[src/rtl/uart_bus_arbiter_if.sv]
// uart_bus_arbiter_if: shared bus between NUM_MASTERS requesters, the arbiter and one buff_uart.
//   master modport (arbiter side): samples req and per-master address/strobes/data plus
//     data_out from the UART; drives gnt, m_data_out and the muxed UART bus
//     (active_address, write_enable, read_enable, data_in).
//   slave modport (requesters + UART side): the mirror image.
interface uart_bus_arbiter_if #(
   parameter int NUM_MASTERS   = 3,
   parameter int ADDRESS_WIDTH = 4,
   parameter int WIDTH         = 8
);
   logic [NUM_MASTERS-1:0]               req;
   logic [NUM_MASTERS-1:0]               gnt;
   logic [NUM_MASTERS*ADDRESS_WIDTH-1:0] m_address;
   logic [NUM_MASTERS-1:0]               m_write_enable;
   logic [NUM_MASTERS-1:0]               m_read_enable;
   logic [NUM_MASTERS*WIDTH-1:0]         m_data_in;
   logic [WIDTH-1:0]                     m_data_out;
   logic [ADDRESS_WIDTH-1:0]             active_address;
   logic                                 write_enable;
   logic                                 read_enable;
   logic [WIDTH-1:0]                     data_in;
   logic [WIDTH-1:0]                     data_out;
   modport master (
      input  req, m_address, m_write_enable, m_read_enable, m_data_in, data_out,
      output gnt, m_data_out, active_address, write_enable, read_enable, data_in
   );
   modport slave (
      output req, m_address, m_write_enable, m_read_enable, m_data_in, data_out,
      input  gnt, m_data_out, active_address, write_enable, read_enable, data_in
   );
endinterface

[src/rtl/uart_bus_arbiter.sv]
// uart_bus_arbiter: round-robin arbiter sharing one buff_uart register bus among NUM_MASTERS masters.
//   clock  : system clock, all state on posedge
//   resetn : synchronous active-low reset
//   bus    : uart_bus_arbiter_if.master (requests, grants, per-master strobes, muxed UART bus)
//   busy   : high while a grant is active
// Burst length is capped at MAX_BURST transfers; a single dead (RELEASE) cycle separates grants.
module uart_bus_arbiter #(
   parameter int NUM_MASTERS   = 3,
   parameter int ADDRESS_WIDTH = 4,
   parameter int WIDTH         = 8,
   parameter int MAX_BURST     = 4
) (
   input  logic                  clock,
   input  logic                  resetn,
   uart_bus_arbiter_if.master    bus,
   output logic                  busy
);
   localparam int IW = NUM_MASTERS > 1 ? $clog2(NUM_MASTERS) : 1;
   typedef enum logic [1:0] {IDLE, GRANT, RELEASE} state_t;
   state_t                 state, state_n;
   logic [NUM_MASTERS-1:0] gnt, gnt_n;
   logic [IW-1:0]          last_grant, last_grant_n, win;
   logic [7:0]             burst_count, burst_count_n;
   logic [8:0]             count_inc;
   logic                   found, sel, xfer, at_max, others;
   always_ff @(posedge clock) begin
      if (!resetn) begin
         state       <= IDLE;
         gnt         <= '0;
         last_grant  <= IW'(NUM_MASTERS-1);
         burst_count <= '0;
      end else begin
         state       <= state_n;
         gnt         <= gnt_n;
         last_grant  <= last_grant_n;
         burst_count <= burst_count_n;
      end
   end
   // Round-robin search: start just after last_grant, last_grant itself has lowest priority.
   always_comb begin
      found = 1'b0;
      win   = last_grant;
      for (int k = 1; k <= NUM_MASTERS; k++) begin
         if (!found && bus.req[(int'(last_grant) + k) % NUM_MASTERS]) begin
            found = 1'b1;
            win   = IW'((int'(last_grant) + k) % NUM_MASTERS);
         end
      end
   end
   // While in GRANT, last_grant is the granted master.
   assign sel                = state == GRANT;
   assign bus.write_enable   = sel && bus.m_write_enable[last_grant] && gnt[last_grant];
   assign bus.read_enable    = sel && bus.m_read_enable[last_grant] && gnt[last_grant];
   assign bus.active_address = sel ? bus.m_address[last_grant*ADDRESS_WIDTH +: ADDRESS_WIDTH] : '0;
   assign bus.data_in        = sel ? bus.m_data_in[last_grant*WIDTH +: WIDTH] : '0;
   assign bus.m_data_out     = bus.data_out;
   assign bus.gnt            = gnt;
   assign busy               = sel;
   // A simultaneous write and read is a single transfer.
   assign xfer      = bus.write_enable || bus.read_enable;
   assign count_inc = {1'b0, burst_count} + 9'(xfer);
   assign at_max    = count_inc >= 9'(MAX_BURST);
   assign others    = |(bus.req & ~gnt);
   always_comb begin
      state_n       = state;
      gnt_n         = gnt;
      last_grant_n  = last_grant;
      burst_count_n = burst_count;
      unique case (state)
         IDLE, RELEASE: begin
            state_n       = found ? GRANT : IDLE;
            gnt_n         = found ? {{(NUM_MASTERS-1){1'b0}}, 1'b1} << win : '0;
            last_grant_n  = found ? win : last_grant;
            burst_count_n = '0;
         end
         GRANT: begin
            if (!bus.req[last_grant] || (at_max && others)) begin
               state_n       = RELEASE;
               gnt_n         = '0;
               burst_count_n = '0;
            end else begin
               // Burst limit with nobody waiting: keep the bus, restart the count.
               burst_count_n = at_max ? '0 : count_inc[7:0];
            end
         end
         default: begin
            state_n = IDLE;
            gnt_n   = '0;
         end
      endcase
   end
endmodule

[src/flat_wrapper.sv]
// flat-port wrapper written by rule: the top's interface ports become plain ports
module uart_bus_arbiter_flat 
#(
   parameter int NUM_MASTERS   = 3,
   parameter int ADDRESS_WIDTH = 4,
   parameter int WIDTH         = 8,
   parameter int MAX_BURST     = 4
)
  (clock, resetn, busy, bus_req, bus_m_address, bus_m_write_enable, bus_m_read_enable, bus_m_data_in, bus_data_out, bus_gnt, bus_m_data_out, bus_active_address, bus_write_enable, bus_read_enable, bus_data_in);
  uart_bus_arbiter_if #(.NUM_MASTERS(NUM_MASTERS), .ADDRESS_WIDTH(ADDRESS_WIDTH), .WIDTH(WIDTH)) bus_i ();
  input  logic clock;
  input  logic resetn;
  output logic busy;
  input wire logic [$bits(bus_i.req)-1:0] bus_req;
  input wire logic [$bits(bus_i.m_address)-1:0] bus_m_address;
  input wire logic [$bits(bus_i.m_write_enable)-1:0] bus_m_write_enable;
  input wire logic [$bits(bus_i.m_read_enable)-1:0] bus_m_read_enable;
  input wire logic [$bits(bus_i.m_data_in)-1:0] bus_m_data_in;
  input wire logic [$bits(bus_i.data_out)-1:0] bus_data_out;
  output wire logic [$bits(bus_i.gnt)-1:0] bus_gnt;
  output wire logic [$bits(bus_i.m_data_out)-1:0] bus_m_data_out;
  output wire logic [$bits(bus_i.active_address)-1:0] bus_active_address;
  output wire logic [$bits(bus_i.write_enable)-1:0] bus_write_enable;
  output wire logic [$bits(bus_i.read_enable)-1:0] bus_read_enable;
  output wire logic [$bits(bus_i.data_in)-1:0] bus_data_in;
  assign bus_i.req = bus_req;
  assign bus_i.m_address = bus_m_address;
  assign bus_i.m_write_enable = bus_m_write_enable;
  assign bus_i.m_read_enable = bus_m_read_enable;
  assign bus_i.m_data_in = bus_m_data_in;
  assign bus_i.data_out = bus_data_out;
  assign bus_gnt = bus_i.gnt;
  assign bus_m_data_out = bus_i.m_data_out;
  assign bus_active_address = bus_i.active_address;
  assign bus_write_enable = bus_i.write_enable;
  assign bus_read_enable = bus_i.read_enable;
  assign bus_data_in = bus_i.data_in;
  uart_bus_arbiter #(.NUM_MASTERS(NUM_MASTERS), .ADDRESS_WIDTH(ADDRESS_WIDTH), .WIDTH(WIDTH), .MAX_BURST(MAX_BURST)) u_core (.clock(clock), .resetn(resetn), .bus(bus_i), .busy(busy));
endmodule
[config.mk]
export PLATFORM = asap7
export DESIGN_NAME = uart_bus_arbiter_flat
export DESIGN_NICKNAME = d
export VERILOG_FILES = /design/src/rtl/uart_bus_arbiter_if.sv /design/src/rtl/uart_bus_arbiter.sv /design/src/flat_wrapper.sv
export SDC_FILE = /design/constraint.sdc
export NUM_CORES = 1
export LEC_CHECK = 0
export BUFFER_PORTS_ARGS = -buffer_cell BUFx4_ASAP7_75t_R
export CAP_MARGIN = 30
export CELL_PAD_IN_SITES_DETAIL_PLACEMENT = 0
export CELL_PAD_IN_SITES_GLOBAL_PLACEMENT = 1
export CORE_ASPECT_RATIO = 1.2
export CORE_MARGIN = 1
export CORE_UTILIZATION = 25
export CORNER = WC
export DETAILED_ROUTE_END_ITERATION = 10
export PLACE_DENSITY_LB_ADDON = 0.2
export SLEW_MARGIN = 10
export SYNTH_ARGS = -nofsm -noshare
export SYNTH_HDL_FRONTEND = slang
export SYNTH_SLANG_ARGS = --single-unit
export TNS_END_PERCENT = 20
[constraint.sdc]
# times in ps, capacitances in fF
create_clock -name clock -period 370 [get_ports clock]
set_clock_uncertainty 5 [all_clocks]
set_input_delay 18.5 -clock clock [delete_from_list [all_inputs] [get_ports clock]]
set_output_delay 18.5 -clock clock [all_outputs]
set_load 5 [all_outputs]
== Yosys cells after proc, flatten, opt, wreduce, memory -nomap -nowiden ==
Cells that the tools add are included.

* Input bits: 55
* Register bits after elaboration: 15
* Word-level logic and storage cells: 75
* Output and inout bits: 26

* Reduce and logical (&&, ||, !) cells: 17
* Eq/ne operators: 3
* Shifts and indexed selects: 3
* Mux-type cells: 34
* $add $sub $neg: 4
* Div/mod/pow operators: 3
* Bitwise gates (word level): 2
* $lt $le $gt $ge: 5

{| class="wikitable"
|+ Operators by type and width
! cell !! number
|-
| $lt A32 B4 Y1 const B || 3
|-
| $mod A32 B3 Y32 const B || 3
|-
| $mux W8 || 3
|-
| $shiftx A24 B6 Y8 || 1
|-
| $pmux W8 S2 || 1
|-
| $bmux W1 S2 || 7
|-
| $mux W1 || 14
|-
| $shiftx A12 B5 Y4 || 1
|-
| $add A8 B1 Y9 || 1
|-
| $ge A9 B3 Y1 const B || 1
|-
| $mux W2 || 4
|-
| $logic_and A1 B1 Y1 || 7
|-
| $add A2 B2 Y3 const B || 2
|-
| $mux W3 || 2
|-
| $pmux W3 S2 || 1
|-
| $mux W4 || 1
|-
| $pmux W2 S2 || 1
|-
| $add A2 B1 Y3 const B || 1
|-
| $and A3 B3 Y3 || 1
|-
| $logic_not A1 Y1 || 3
|-
| $lt A2 B3 Y1 const B || 1
|-
| $not A3 Y3 || 1
|-
| $reduce_or A3 Y1 || 1
|-
| $shl A1 B2 Y3 const A || 1
|-
| 8 further kinds || 9
|}

== Longest topological paths before layout ==
Gate-level depths: netlist (run 1).

* Depth in word-level cells: 15
* Mapped depth: 8
* Gate-level depth less buffers: 6

== Least setup slack after synthesis (run 1) ==
Ideal clock, no wire load.

* Kind: register to register
* From: register u_core.state[0]
* To: register u_core.burst_count[0]
* Setup time: 26.9 ps
* Data arrival time: 383.2 ps
* Period minus slack after synthesis: 415.1 ps
* Slack: -45.1 ps
* Cell stages (with the launch flop): 8
* Cells stage by stage: DFFHQNx1 INVx1 AND2x4 AO32x1 OA21x2 AOI21x1 OA211x2 BUFx6f

* Longest elaborated chain between the ends: 10
* Elaborated cells between the ends (all ways): 17
* Classes of those cells: 1 x add/sub; 1 x order compare; 2 x eq/ne; 3 x mux; 10 x reduce/logical

{| class="wikitable"
|+ RTL lines
! item !! RTL line !! source
|-
| start, declared || uart_bus_arbiter.sv:20 || <nowiki>state_t state, state_n;</nowiki>
|-
| start signal, assigned || uart_bus_arbiter.sv:33 || <nowiki>state <= state_n;</nowiki>
|-
| $eq A2 B1 Y1 || uart_bus_arbiter.sv:51, uart_bus_arbiter.sv:69 ||
|-
| $logic_and A1 B1 Y1, on equally long branches (2 in series) || uart_bus_arbiter.sv:52, uart_bus_arbiter.sv:53 ||
|-
| $logic_or A1 B1 Y1 || uart_bus_arbiter.sv:60 || <nowiki>assign xfer = bus.write_enable || bus.read_enable;</nowiki>
|-
| $add A8 B1 Y9 || uart_bus_arbiter.sv:61 || <nowiki>assign count_inc = {1'b0, burst_count} + 9'(xfer);</nowiki>
|-
| $ge A9 B3 Y1 || uart_bus_arbiter.sv:62 || <nowiki>assign at_max = count_inc >= 9'(MAX_BURST);</nowiki>
|-
| $logic_and A1 B1 Y1 || uart_bus_arbiter.sv:77 || <nowiki>if (!bus.req[last_grant] || (at_max && others)) begin</nowiki>
|-
| $logic_or A1 B1 Y1 || uart_bus_arbiter.sv:77 ||
|-
| $mux W8 || uart_bus_arbiter.sv:77 ||
|-
| $pmux W8 S2 || uart_bus_arbiter.sv:69 || <nowiki>unique case (state)</nowiki>
|-
| end signal, assigned || uart_bus_arbiter.sv:36 || <nowiki>burst_count <= burst_count_n;</nowiki>
|-
| end, declared || uart_bus_arbiter.sv:23 || <nowiki>logic [7:0] burst_count, burst_count_n;</nowiki>
|}

Parallel ways exist; a longest one is shown, timed or not.
A chain may end at the register's enable or synchronous reset.

== Worst setup path in the final report (run 1) ==
* From: register u_core.last_grant[0]
* To: output port bus_data_in[1]

* Longest elaborated chain between the ends: 2

{| class="wikitable"
|+ RTL lines
! item !! RTL line !! source
|-
| start, declared || uart_bus_arbiter.sv:22 || <nowiki>logic [IW-1:0] last_grant, last_grant_n, win;</nowiki>
|-
| start signal, assigned || uart_bus_arbiter.sv:30 || <nowiki>last_grant <= IW'(NUM_MASTERS-1);</nowiki>
|-
| start signal, assigned || uart_bus_arbiter.sv:35 || <nowiki>last_grant <= last_grant_n;</nowiki>
|-
| $shiftx A24 B6 Y8 || uart_bus_arbiter.sv:55 || <nowiki>assign bus.data_in = sel ? bus.m_data_in[last_grant*WIDTH +: WIDTH] : '0;</nowiki>
|-
| $mux W8 || uart_bus_arbiter.sv:55 ||
|-
| end, declared || flat_wrapper.sv:25 || <nowiki>output wire logic [$bits(bus_i.data_in)-1:0] bus_data_in;</nowiki>
|}

Every way passes these cells.

==> summary.txt, run 1 <==
Routing
  • DRC: 0
  • M4 routed WL: 26 um
  • DR iter-0 viols: 23
  • M3 wire len: 207 um
  • M2 wire length: 189 um
  • Routed WL per cell: 1.60 um
  • Drt pass-1 iters: 3
  • Antenna Nets Post-Route: 0
  • Vias/cell: 5.46
  • Via Count: 1,529
  • Routed WL: 447 um

Global routing
  • Largest net degree at the start of global routing: 16
  • First-pass GRT wire length: 731 um
  • Gr usage total: 5.89%
  • GRT overflow: 0
  • Vias in the first global route: 1,593

Logic synthesis
  • Cell area after synthesis: 15.3 um2
  • Distinct cell type count after synthesis: 23
  • Syn Inst Count: 145
  • Sequential-to-total area share from yosys stat: 17.2%
  • Flop and latch count out of synthesis: 9
  • Synth top area cells: AND2x2 18%, DFFHQNx1 17%, AO22x1 12%, AO21x1 10%, BUFx2 7.2%
  • Yosys top cell area share: 17.7%
  • Synth area leader: AND2x2
  • Compound-Gate Fraction of Synth Area: 35.9%
  • Simple logic cell fraction of the synthesized area: 30.6%
  • Adder-Cell Fraction of Synth Area: 0.859%
  • Largest family of logic cells by synthesized area: compound AO/OA/AOI/OAI gates
  • Mean post-synth cell area: 0.105 um2
  • Synth Net Count: 200
  • XOR/XNOR Fraction of Synth Area: 1.15%
  • Syn. warnings: 1

Placed design
  • Dpl cells: 272
  • Dpl hpwl: 385 um
  • Final GP Congestion: 0.541
  • Setup WS pre-CTS: -23.5 ps
  • Port Buf Inserts: 64
  • Placed Instance Area: 23.7 um2

Floorplan
  • Die area: 96.5 um2
  • Die H: 10.6 um
  • FP Rows: 31
  • Initial Util: 25.8%
  • Io pins: 81
  • Die extent in x: 9.14 um
  • Core area: 59.2 um2

Layout
  • Design area: 25.6 um2
  • Ratio of cells with drive above 1 in the final layout: 65.6%
  • Most common cell after layout, fill and taps aside: BUFx4
  • Synthesis-to-layout area growth: 67.6%
  • Util after Layout: 43.2%
  • Final std cells w/o fill: 280
  • Commonest non-fill, non-tap cells in the layout: 50 x BUFx4, 29 x AND2x2, 18 x AO21x1, 18 x BUFx6f, 17 x BUFx2
  • Antenna cells: 0
  • Filler cell count: 311
  • Layout net count: 274

Clock tree
  • Clk sinks: 9
  • CTS tree: built
  • Number of buffers created by CTS: 3
  • Worst-path clk slew: 31 ps
  • Worst-Skew Late Latency: 58 ps
  • CTS root buf: BUFx2
  • Max H-tree Level: 1
  • Clock Path Buffers: 2

Flow run
  • Max Cap Viol: 0

Worst hold path
  • Worst hold endpoint: u_core.last_grant[1]
  • Hold path depth: 3
  • Hold Crit Class: in2reg
  • HP Start: resetn

Pwr
  • P_leak: 391 nW
  • Worst vdd ir: 976 uV
  • Power Total: 0.122 mW
  • Pwr Density: 4760 mW/mm2

Setup path
  • CP Capture Type: output port
  • Reg-to-Reg Start: u_core.last_grant[0]
  • Arrival time worst endpoint: 375 ps
  • Worst r2r path cells: 7
  • Worst-path cell chain: BUFx6f -> BUFx12f -> AND2x2 -> AO21x1 -> AO22x1 -> AND2x2 -> BUFx6f
  • WP data required: 347 ps
  • Max FO, Critical Path: 11
  • Largest stage delay, worst path: 82 ps
  • Slowest cell on crit path: DFFHQNx1
  • Reg2Reg Setup Slack: -23 ps
  • Worst r2r dst: u_core.burst_count[0]
  • CP Class: reg2out
  • Crit start category: flop

Run status
  • Failing checks: setup timing
  • Run status: complete, but fails checks

STA
  • Fin. Hold Viols: 0
  • Final Cycle Share: 108%
  • Worst-margin pin slew: 78.0 ps
  • Max Clk Rate: 2510 MHz
  • Slew Limit Fails: 0
  • Max_slew headroom: 75.6%
  • Sum Neg Setup Slack: -474 ps
  • Setup Viol. Count Final: 20
  • RSZ-0062 raised after global routing: true
  • Minimum clock period: 398 ps
  • WHS: 10.7 ps
  • Final worst slack: -28.4 ps
## metal layers
| layer | track usage [%] | vias to the layer above | share of wire (%) |
|---|---|---|---|
| M1 | - | 634 | - |
| M2 | 12.7 | 767 | 42 |
| M3 | 11.8 | 80 | 46 |
| M4 | 1.66 | 44 | 5.8 |
| M5 | 2.30 | 4 | 5.4 |
| M6 | 0.199 | 0 | 0 |
| M7 | 0 | - | 0 |
## registers in the layout, summed over array words and instances, names as in the netlist
signal,count
u_core.bus.gnt,3
u_core.last_grant,2
u_core.burst_count,2
u_core.state,2
## where the power goes
group	switching (mW)	leakage, nW	internal (mW)
logic	0.0291	360	0.0421
clock network	0.00872	7.07	0.0153
registers	0.00133	24.8	0.0248
total	0.0392	391	0.0822
## kinds of logic after synthesis
group                      after synthesis
AOI/OAI and AO/OA                       50
xor gates and xnor gates                 1
adders and majority gates                1
buffers and inverters                   32
DFF                                      9
and+or+nand+nor                         52
## Yosys cell counts
library cell and instances:
BUFx6f 2, NOR2x2 1, AND3x1 6, NOR2x1 3, BUFx3 3, INVx1 11
BUFx2 15, MAJx2 1, AND2x4 1, AOI21x1 4, AO222x2 1, AO22x1 14
AND2x2 31, AO21x1 18, OA211x2 2, OA21x2 6, AND4x1 1, OR2x2 2
NAND2x1 7, AO32x1 5, INVx2 1, DFFHQNx1 9, XNOR2x1 1
## worst max-delay path, delay by kind of cell (launching register included)
| kind | cells | cell delay, ps |
|---|---|---|
| compound gates | 2 | 70 |
| buf+inv | 3 | 101 |
| flops | 1 | 82 |
| simple gates | 2 | 62 |
## how the worst max path moves through the flow
stage                                  to            startpoint  slack, ps
finish                     bus_data_in[1]  u_core.last_grant[0]        -28
global placement    u_core.burst_count[0]  u_core.last_grant[0]        -22
CTS                        bus_data_in[1]  u_core.last_grant[0]        -30
floorplan           u_core.burst_count[0]  u_core.last_grant[0]        -40
global route               bus_data_in[1]  u_core.last_grant[0]        -41
detailed placement  u_core.burst_count[0]  u_core.last_grant[0]        -24
## cell type report
cell class	instances	area [um2]	area share, %
inverters	12	0.569	2.22
clock buffers	4	0.423	1.65
well taps	62	1.81	7.06
multi-input cells	104	10.6	41.5
repair buffers	89	9.56	37.4
flip-flops and latches	9	2.62	10.3
## timing repair
| action | 4_1_cts | 5_1_grt |
|---|---|---|
| hold buffers | 1 | 0 |
| hold endpoints to repair | 1 | 0 |
| resized for setup | 46 | 4 |
| setup endpoints to repair | 20 | 22 |
| pin swaps | 11 | 5 |
| setup buffers | 3 | 0 |
(Power assumes the default switching activity.)
==> run 2, diff against run 1 <==
--- a/config.mk
+++ b/config.mk
@@ -5,7 +5,6 @@
 export SDC_FILE = /design/constraint.sdc
 export NUM_CORES = 1
 export LEC_CHECK = 0
-export BUFFER_PORTS_ARGS = -buffer_cell BUFx4_ASAP7_75t_R
 export CAP_MARGIN = 30
 export CELL_PAD_IN_SITES_DETAIL_PLACEMENT = 0
 export CELL_PAD_IN_SITES_GLOBAL_PLACEMENT = 1
@@ -14,6 +13,7 @@
 export CORE_UTILIZATION = 25
 export CORNER = WC
 export DETAILED_ROUTE_END_ITERATION = 10
+export DONT_BUFFER_PORTS = 1
 export PLACE_DENSITY_LB_ADDON = 0.2
 export SLEW_MARGIN = 10
 export SYNTH_ARGS = -nofsm -noshare
==> summary.txt, run 2 (synthesized netlist as in run 1, its figures left out) <==
Routing
  • DR iter-0 viols: 20
  • Drt pass-1 iters: 2
  • DRC: 0
  • Routed WL: 427 um
  • Via Count: 1,314
  • Vias/cell: 6.03
  • Routed WL per cell: 1.96 um
  • Antenna Nets Post-Route: 0

Clock tree
  • Clk sinks: 9
  • Max H-tree Level: 1
  • Number of buffers created by CTS: 3
  • Worst-path clk slew: 28 ps
  • CTS root buf: BUFx2
  • CTS tree: built
  • Worst-Skew Late Latency: 56 ps
  • Clock Path Buffers: 2

Layout
  • Ratio of cells with drive above 1 in the final layout: 56.4%
  • Antenna cells: 0
  • Final std cells w/o fill: 218
  • Largest reg by FF count: u_core.bus.gnt
  • Max reg flops: 3
  • Most common cell after layout, fill and taps aside: BUFx2
  • Commonest non-fill, non-tap cells in the layout: 22 x BUFx2, 21 x AND2x4, 18 x AO21x1
  • Synthesis-to-layout area growth: 28.0%
  • Layout net count: 212

Setup path
  • Cell family with most CP delay: compound AO/OA/AOI/OAI gates
  • Worst-path cell chain: BUFx3 -> AND2x4 -> AO21x1 -> AO22x2 -> OA21x2 -> AOI21x1 -> OA211x2
  • Arrival time worst endpoint: 427 ps
  • CP Class: reg2reg
  • WP data required: 403 ps
  • Slowest cell on crit path: DFFHQNx1
  • Crit start category: flop
  • Max FO, Critical Path: 6
  • CP Capture Type: flop
  • Largest stage delay, worst path: 90 ps
  • Critical path buffers and inverters: 1

Placed design
  • Dpl hpwl: 352 um
  • Port Buf Inserts: 0
  • Final GP Congestion: 0.542
  • Dpl cells: 207

STA
  • Setup Viol. Count Final: 20
  • Fin. Hold Viols: 0
  • Worst-margin pin slew: 105 ps
  • RSZ-0062 raised after global routing: true
  • Max_slew headroom: 67.3%
  • Slew Limit Fails: 0
  • WHS: 4.91 ps
  • Minimum clock period: 394 ps
  • Final worst slack: -24.1 ps
  • Final Cycle Share: 107%
  • Max Clk Rate: 2540 MHz
  • Sum Neg Setup Slack: -308 ps

Run status
  • Failing checks: setup timing
  • Run status: complete, but fails checks

Floorplan
  • Core area: 59.2 um2
  • Die H: 10.6 um
  • Io pins: 81
  • Die extent in x: 9.14 um
  • FP Rows: 31
  • Initial Util: 25.8%
  • Die area: 96.5 um2

Pwr
  • Pwr Density: 5130 mW/mm2
  • Worst vdd ir: 745 uV
  • P_leak: 254 nW

Global routing
  • Gr usage total: 5.30%
  • Largest net degree at the start of global routing: 16
  • Vias in the first global route: 1,321
  • First-pass GRT wire length: 653 um
  • GRT overflow: 0

Flow run
  • Max Cap Viol: 0

Worst hold path
  • Hold Crit Class: in2reg
==> run 2: cell count changes in the layout (fill, tap and decap cells not counted), sizes merged <==
cell	change
BUF	-62
==> run 2: area by class of cell <==
cell class	count	area (um2)
fill	298	39.7
multi-input combinational	104	11.8
sequential	9	2.62
timing repair buffer	27	2.48
tap	62	1.81
inverter	12	0.569
clock buffer	4	0.292
==> run 2: final timing paths <==
check                           cells past startpoint               endpoint  slack (ps)                   from
worst max register to register                      7  u_core.burst_count[0]         -24   u_core.last_grant[0]
worst max-delay path                                7  u_core.burst_count[0]         -24   u_core.last_grant[0]
worst min register to register                      2  u_core.burst_count[1]         110  u_core.burst_count[1]
worst min-delay path                                2        u_core.state[0]           5             bus_req[1]
==> run 2: layer usage <==
metal | wire length (um) | global-route usage (%) | vias up | part of all wire (%)
M1 | - | - | 511 | -
M2 | 152 | 10.5 | 664 | 36
M3 | 187 | 9.86 | 95 | 44
M4 | 48 | 2.70 | 40 | 11
M5 | 37 | 2.88 | 4 | 8.7
M6 | 0 | 0.199 | 0 | 0
M7 | 0 | 0 | - | 0
==> run 2: stage by stage <==
stage | utilization [%] | power [mW] | area (um2) | setup slack (ps)
2_1_floorplan | - | 0.0708 | 15.3 | -40.4
3_3_place_gp | 28.7 | 0.0733 | 17.0 | -20.9
3_5_place_dp | 28.7 | 0.0736 | 17.0 | -26.9
4_1_cts | 32.4 | 0.0985 | 19.2 | -21.5
5_1_grt | 33.0 | 0.104 | 19.6 | -32.8
6_report | 33.0 | 0.100 | 19.6 | -24.1
==> run 2: timing repair <==
item	4_1_cts	5_1_grt
resized for setup	34	11
setup buffers	1	0
gates cloned	1	0
hold endpoints to repair	8	0
pin swaps	12	5
setup endpoints to repair	21	22
hold buffers	5	0
==> run 2: worst register-to-register path: stages (launching register included) <==
cell	delay, ps
DFFHQNx1	90
BUFx3	42
AND2x4	28
AO21x1	33
AO22x2	41
OA21x2	46
AOI21x1	40
OA211x2	52
==> run 2: power by group <==
| group | switching [mW] | internal, mW | total [mW] |
|---|---|---|---|
| clock network | 0.00782 | 0.00850 | 0.0163 |
| logic | 0.0280 | 0.0297 | 0.0580 |
| registers | 0.00115 | 0.0249 | 0.0261 |
==> run 3, diff against run 2 <==
--- a/config.mk
+++ b/config.mk
@@ -14,6 +14,7 @@
 export CORNER = WC
 export DETAILED_ROUTE_END_ITERATION = 10
 export DONT_BUFFER_PORTS = 1
+export MAX_ROUTING_LAYER = M5
 export PLACE_DENSITY_LB_ADDON = 0.2
 export SLEW_MARGIN = 10
 export SYNTH_ARGS = -nofsm -noshare
==> summary.txt, run 3 (synthesized netlist as in run 1, its figures left out) <==
Run status
  • Run status: complete, but fails checks
  • Failing checks: setup timing

Setup path
  • Worst r2r dst: u_core.burst_count[0]
  • Slowest cell on crit path: DFFHQNx1
  • Arrival time worst endpoint: 424 ps
  • Worst r2r path cells: 7
  • Crit start category: flop
  • CP Class: reg2reg
  • Reg2Reg Setup Slack: -20 ps
  • Reg-to-Reg Start: u_core.last_grant[0]
  • Max FO, Critical Path: 6
  • Worst-path cell chain: BUFx3 -> AND2x2 -> AO21x1 -> AO22x2 -> OA21x2 -> AOI21x1 -> OA211x2
  • Largest stage delay, worst path: 88 ps
  • WP data required: 404 ps
  • CP Capture Type: flop

Floorplan
  • Io pins: 81
  • FP Rows: 31
  • Die extent in x: 9.14 um
  • Die H: 10.6 um
  • Core area: 59.2 um2
  • Initial Util: 25.8%
  • Die area: 96.5 um2

STA
  • Worst-margin pin slew: 103 ps
  • WHS: 6.69 ps
  • Slew Limit Fails: 0
  • Max Clk Rate: 2560 MHz
  • Setup Viol. Count Final: 19
  • Max_slew headroom: 68.0%
  • Minimum clock period: 390 ps
  • Fin. Hold Viols: 0
  • Final worst slack: -20.0 ps
  • RSZ-0062 raised after global routing: true
  • Final Cycle Share: 105%

Routing
  • Vias/cell: 5.99
  • Antenna Nets Post-Route: 0
  • M3 wire len: 189 um
  • Drt pass-1 iters: 3
  • M2 wire length: 148 um
  • Via Count: 1,318
  • M4 routed WL: 52 um
  • DRC: 0
  • Routed WL per cell: 1.94 um
  • DR iter-0 viols: 16
  • Routed WL: 427 um

Layout
  • Ratio of cells with drive above 1 in the final layout: 54.4%
  • Util after Layout: 33.1%
  • Max reg flops: 3
  • Antenna cells: 0
  • Synthesis-to-layout area growth: 28.4%
  • Most common cell after layout, fill and taps aside: BUFx2
  • Design area: 19.6 um2
  • Filler cell count: 298
  • Commonest non-fill, non-tap cells in the layout: 22 x BUFx2, 18 x AND2x4, 18 x AO21x1
  • Largest reg by FF count: u_core.bus.gnt
  • Layout net count: 214

Global routing
  • M3 Usage GRT: 9.99%
  • First-pass GRT wire length: 652 um
  • GR peak layer: M2
  • GRT overflow: 0
  • Vias in the first global route: 1,310
  • M4 usage: 2.78%
  • Gr usage total: 6.99%
  • Routing usage on M2: 10.5%
  • Largest net degree at the start of global routing: 16

Clock tree
  • Max H-tree Level: 1
  • Worst-Skew Late Latency: 58 ps
  • Clk sinks: 9
  • CTS tree: built
  • CTS root buf: BUFx2
  • Clock Path Buffers: 2
  • Number of buffers created by CTS: 3
  • Worst-path clk slew: 26 ps

Pwr
  • Pwr Density: 5090 mW/mm2
  • Switching pwr: 0.0368 mW
  • Sequential share of power: 26.1%
  • Clk network pwr share: 16.2%
  • Int Pwr: 0.0629 mW
  • Combinational share of power: 57.7%
  • Worst vdd ir: 900 uV
  • Switching Fraction: 36.8%
  • P_leak: 257 nW

Placed design
  • Port Buf Inserts: 0
  • Final GP Congestion: 0.555
  • Placed Instance Area: 17.0 um2
  • Dpl hpwl: 340 um

Worst hold path
  • Hold path depth: 3
  • Worst hold endpoint: u_core.bus.gnt[0]
  • HP Start: bus_req[2]
  • Hold Crit Class: in2reg

Flow run
  • Max Cap Viol: 0
==> run 3: changes by cell type in the layout (fill, tap and decap cells not counted), sizes merged <==
cell	previous run	this run
BUF	31	33
==> run 3: power groups by stage <==
stage	registers, mW	logic [mW]	clock network, mW
6_report	0.0261	0.0576	0.0162
5_1_grt	0.0261	0.0602	0.0179
4_1_cts	0.0261	0.0562	0.0166
3_5_place_dp	0.0269	0.0465	0
3_3_place_gp	0.0269	0.0464	0
2_1_floorplan	0.0272	0.0436	0
==> run 3: worst max path at each step <==
stage | from | end | slack (ps) | depth (start not counted)
global placement | u_core.last_grant[0] | u_core.burst_count[1] | -21 | 8
floorplan | u_core.last_grant[0] | u_core.burst_count[0] | -40 | 8
CTS | u_core.last_grant[0] | u_core.burst_count[0] | -21 | 7
finish | u_core.last_grant[0] | u_core.burst_count[0] | -20 | 7
global route | u_core.last_grant[0] | bus_write_enable | -32 | 6
detailed placement | u_core.last_grant[0] | u_core.burst_count[1] | -30 | 8
==> run 3: metal layers <==
metal | share of wire [%] | up-vias
M7 | 0 | -
M6 | 0 | 0
M2 | 35 | 653
M1 | - | 514
M5 | 8.4 | 0
M3 | 44 | 102
M4 | 12 | 49
==> run 3: critical path, delay by kind of cell, from the launching register on <==
| kind | cells | cell delay, ps |
|---|---|---|
| AOI/OAI and AO/OA | 5 | 210 |
| DFF | 1 | 88 |
| buffers and inverters | 1 | 39 |
| and+or+nand+nor | 1 | 29 |
==> run 3: what timing repair did <==
action / 4_1_cts / 5_1_grt
gates resized for setup: 34 / 8
hold buffers: 5 / 1
gates cloned: 1 / 0
pin swaps: 12 / 9
hold endpoints to repair: 8 / 1
setup buffers: 2 / 0
setup endpoints to repair: 21 / 22
==> run 3: stage by stage <==
stage	power (mW)	setup WS (ps)	instances	setup TNS (ps)
after CTS	0.0988	-20.7	219	-270
after floorplan	0.0708	-40.4	145	-152
after global placement	0.0734	-21.4	207	-112
final	0.100	-20.0	220	-262
after detailed placement	0.0735	-30.0	207	-162
after global routing	0.104	-32.2	220	-552
==> run 3: layout make-up <==
class	count	area, um2	area share, %
repair buffers	29	2.77	14.1
flip-flops and latches	9	2.62	13.4
inverters	12	0.583	2.97
multi-input cells	104	11.5	58.8
well taps	62	1.81	9.21
clock buffers	4	0.292	1.49
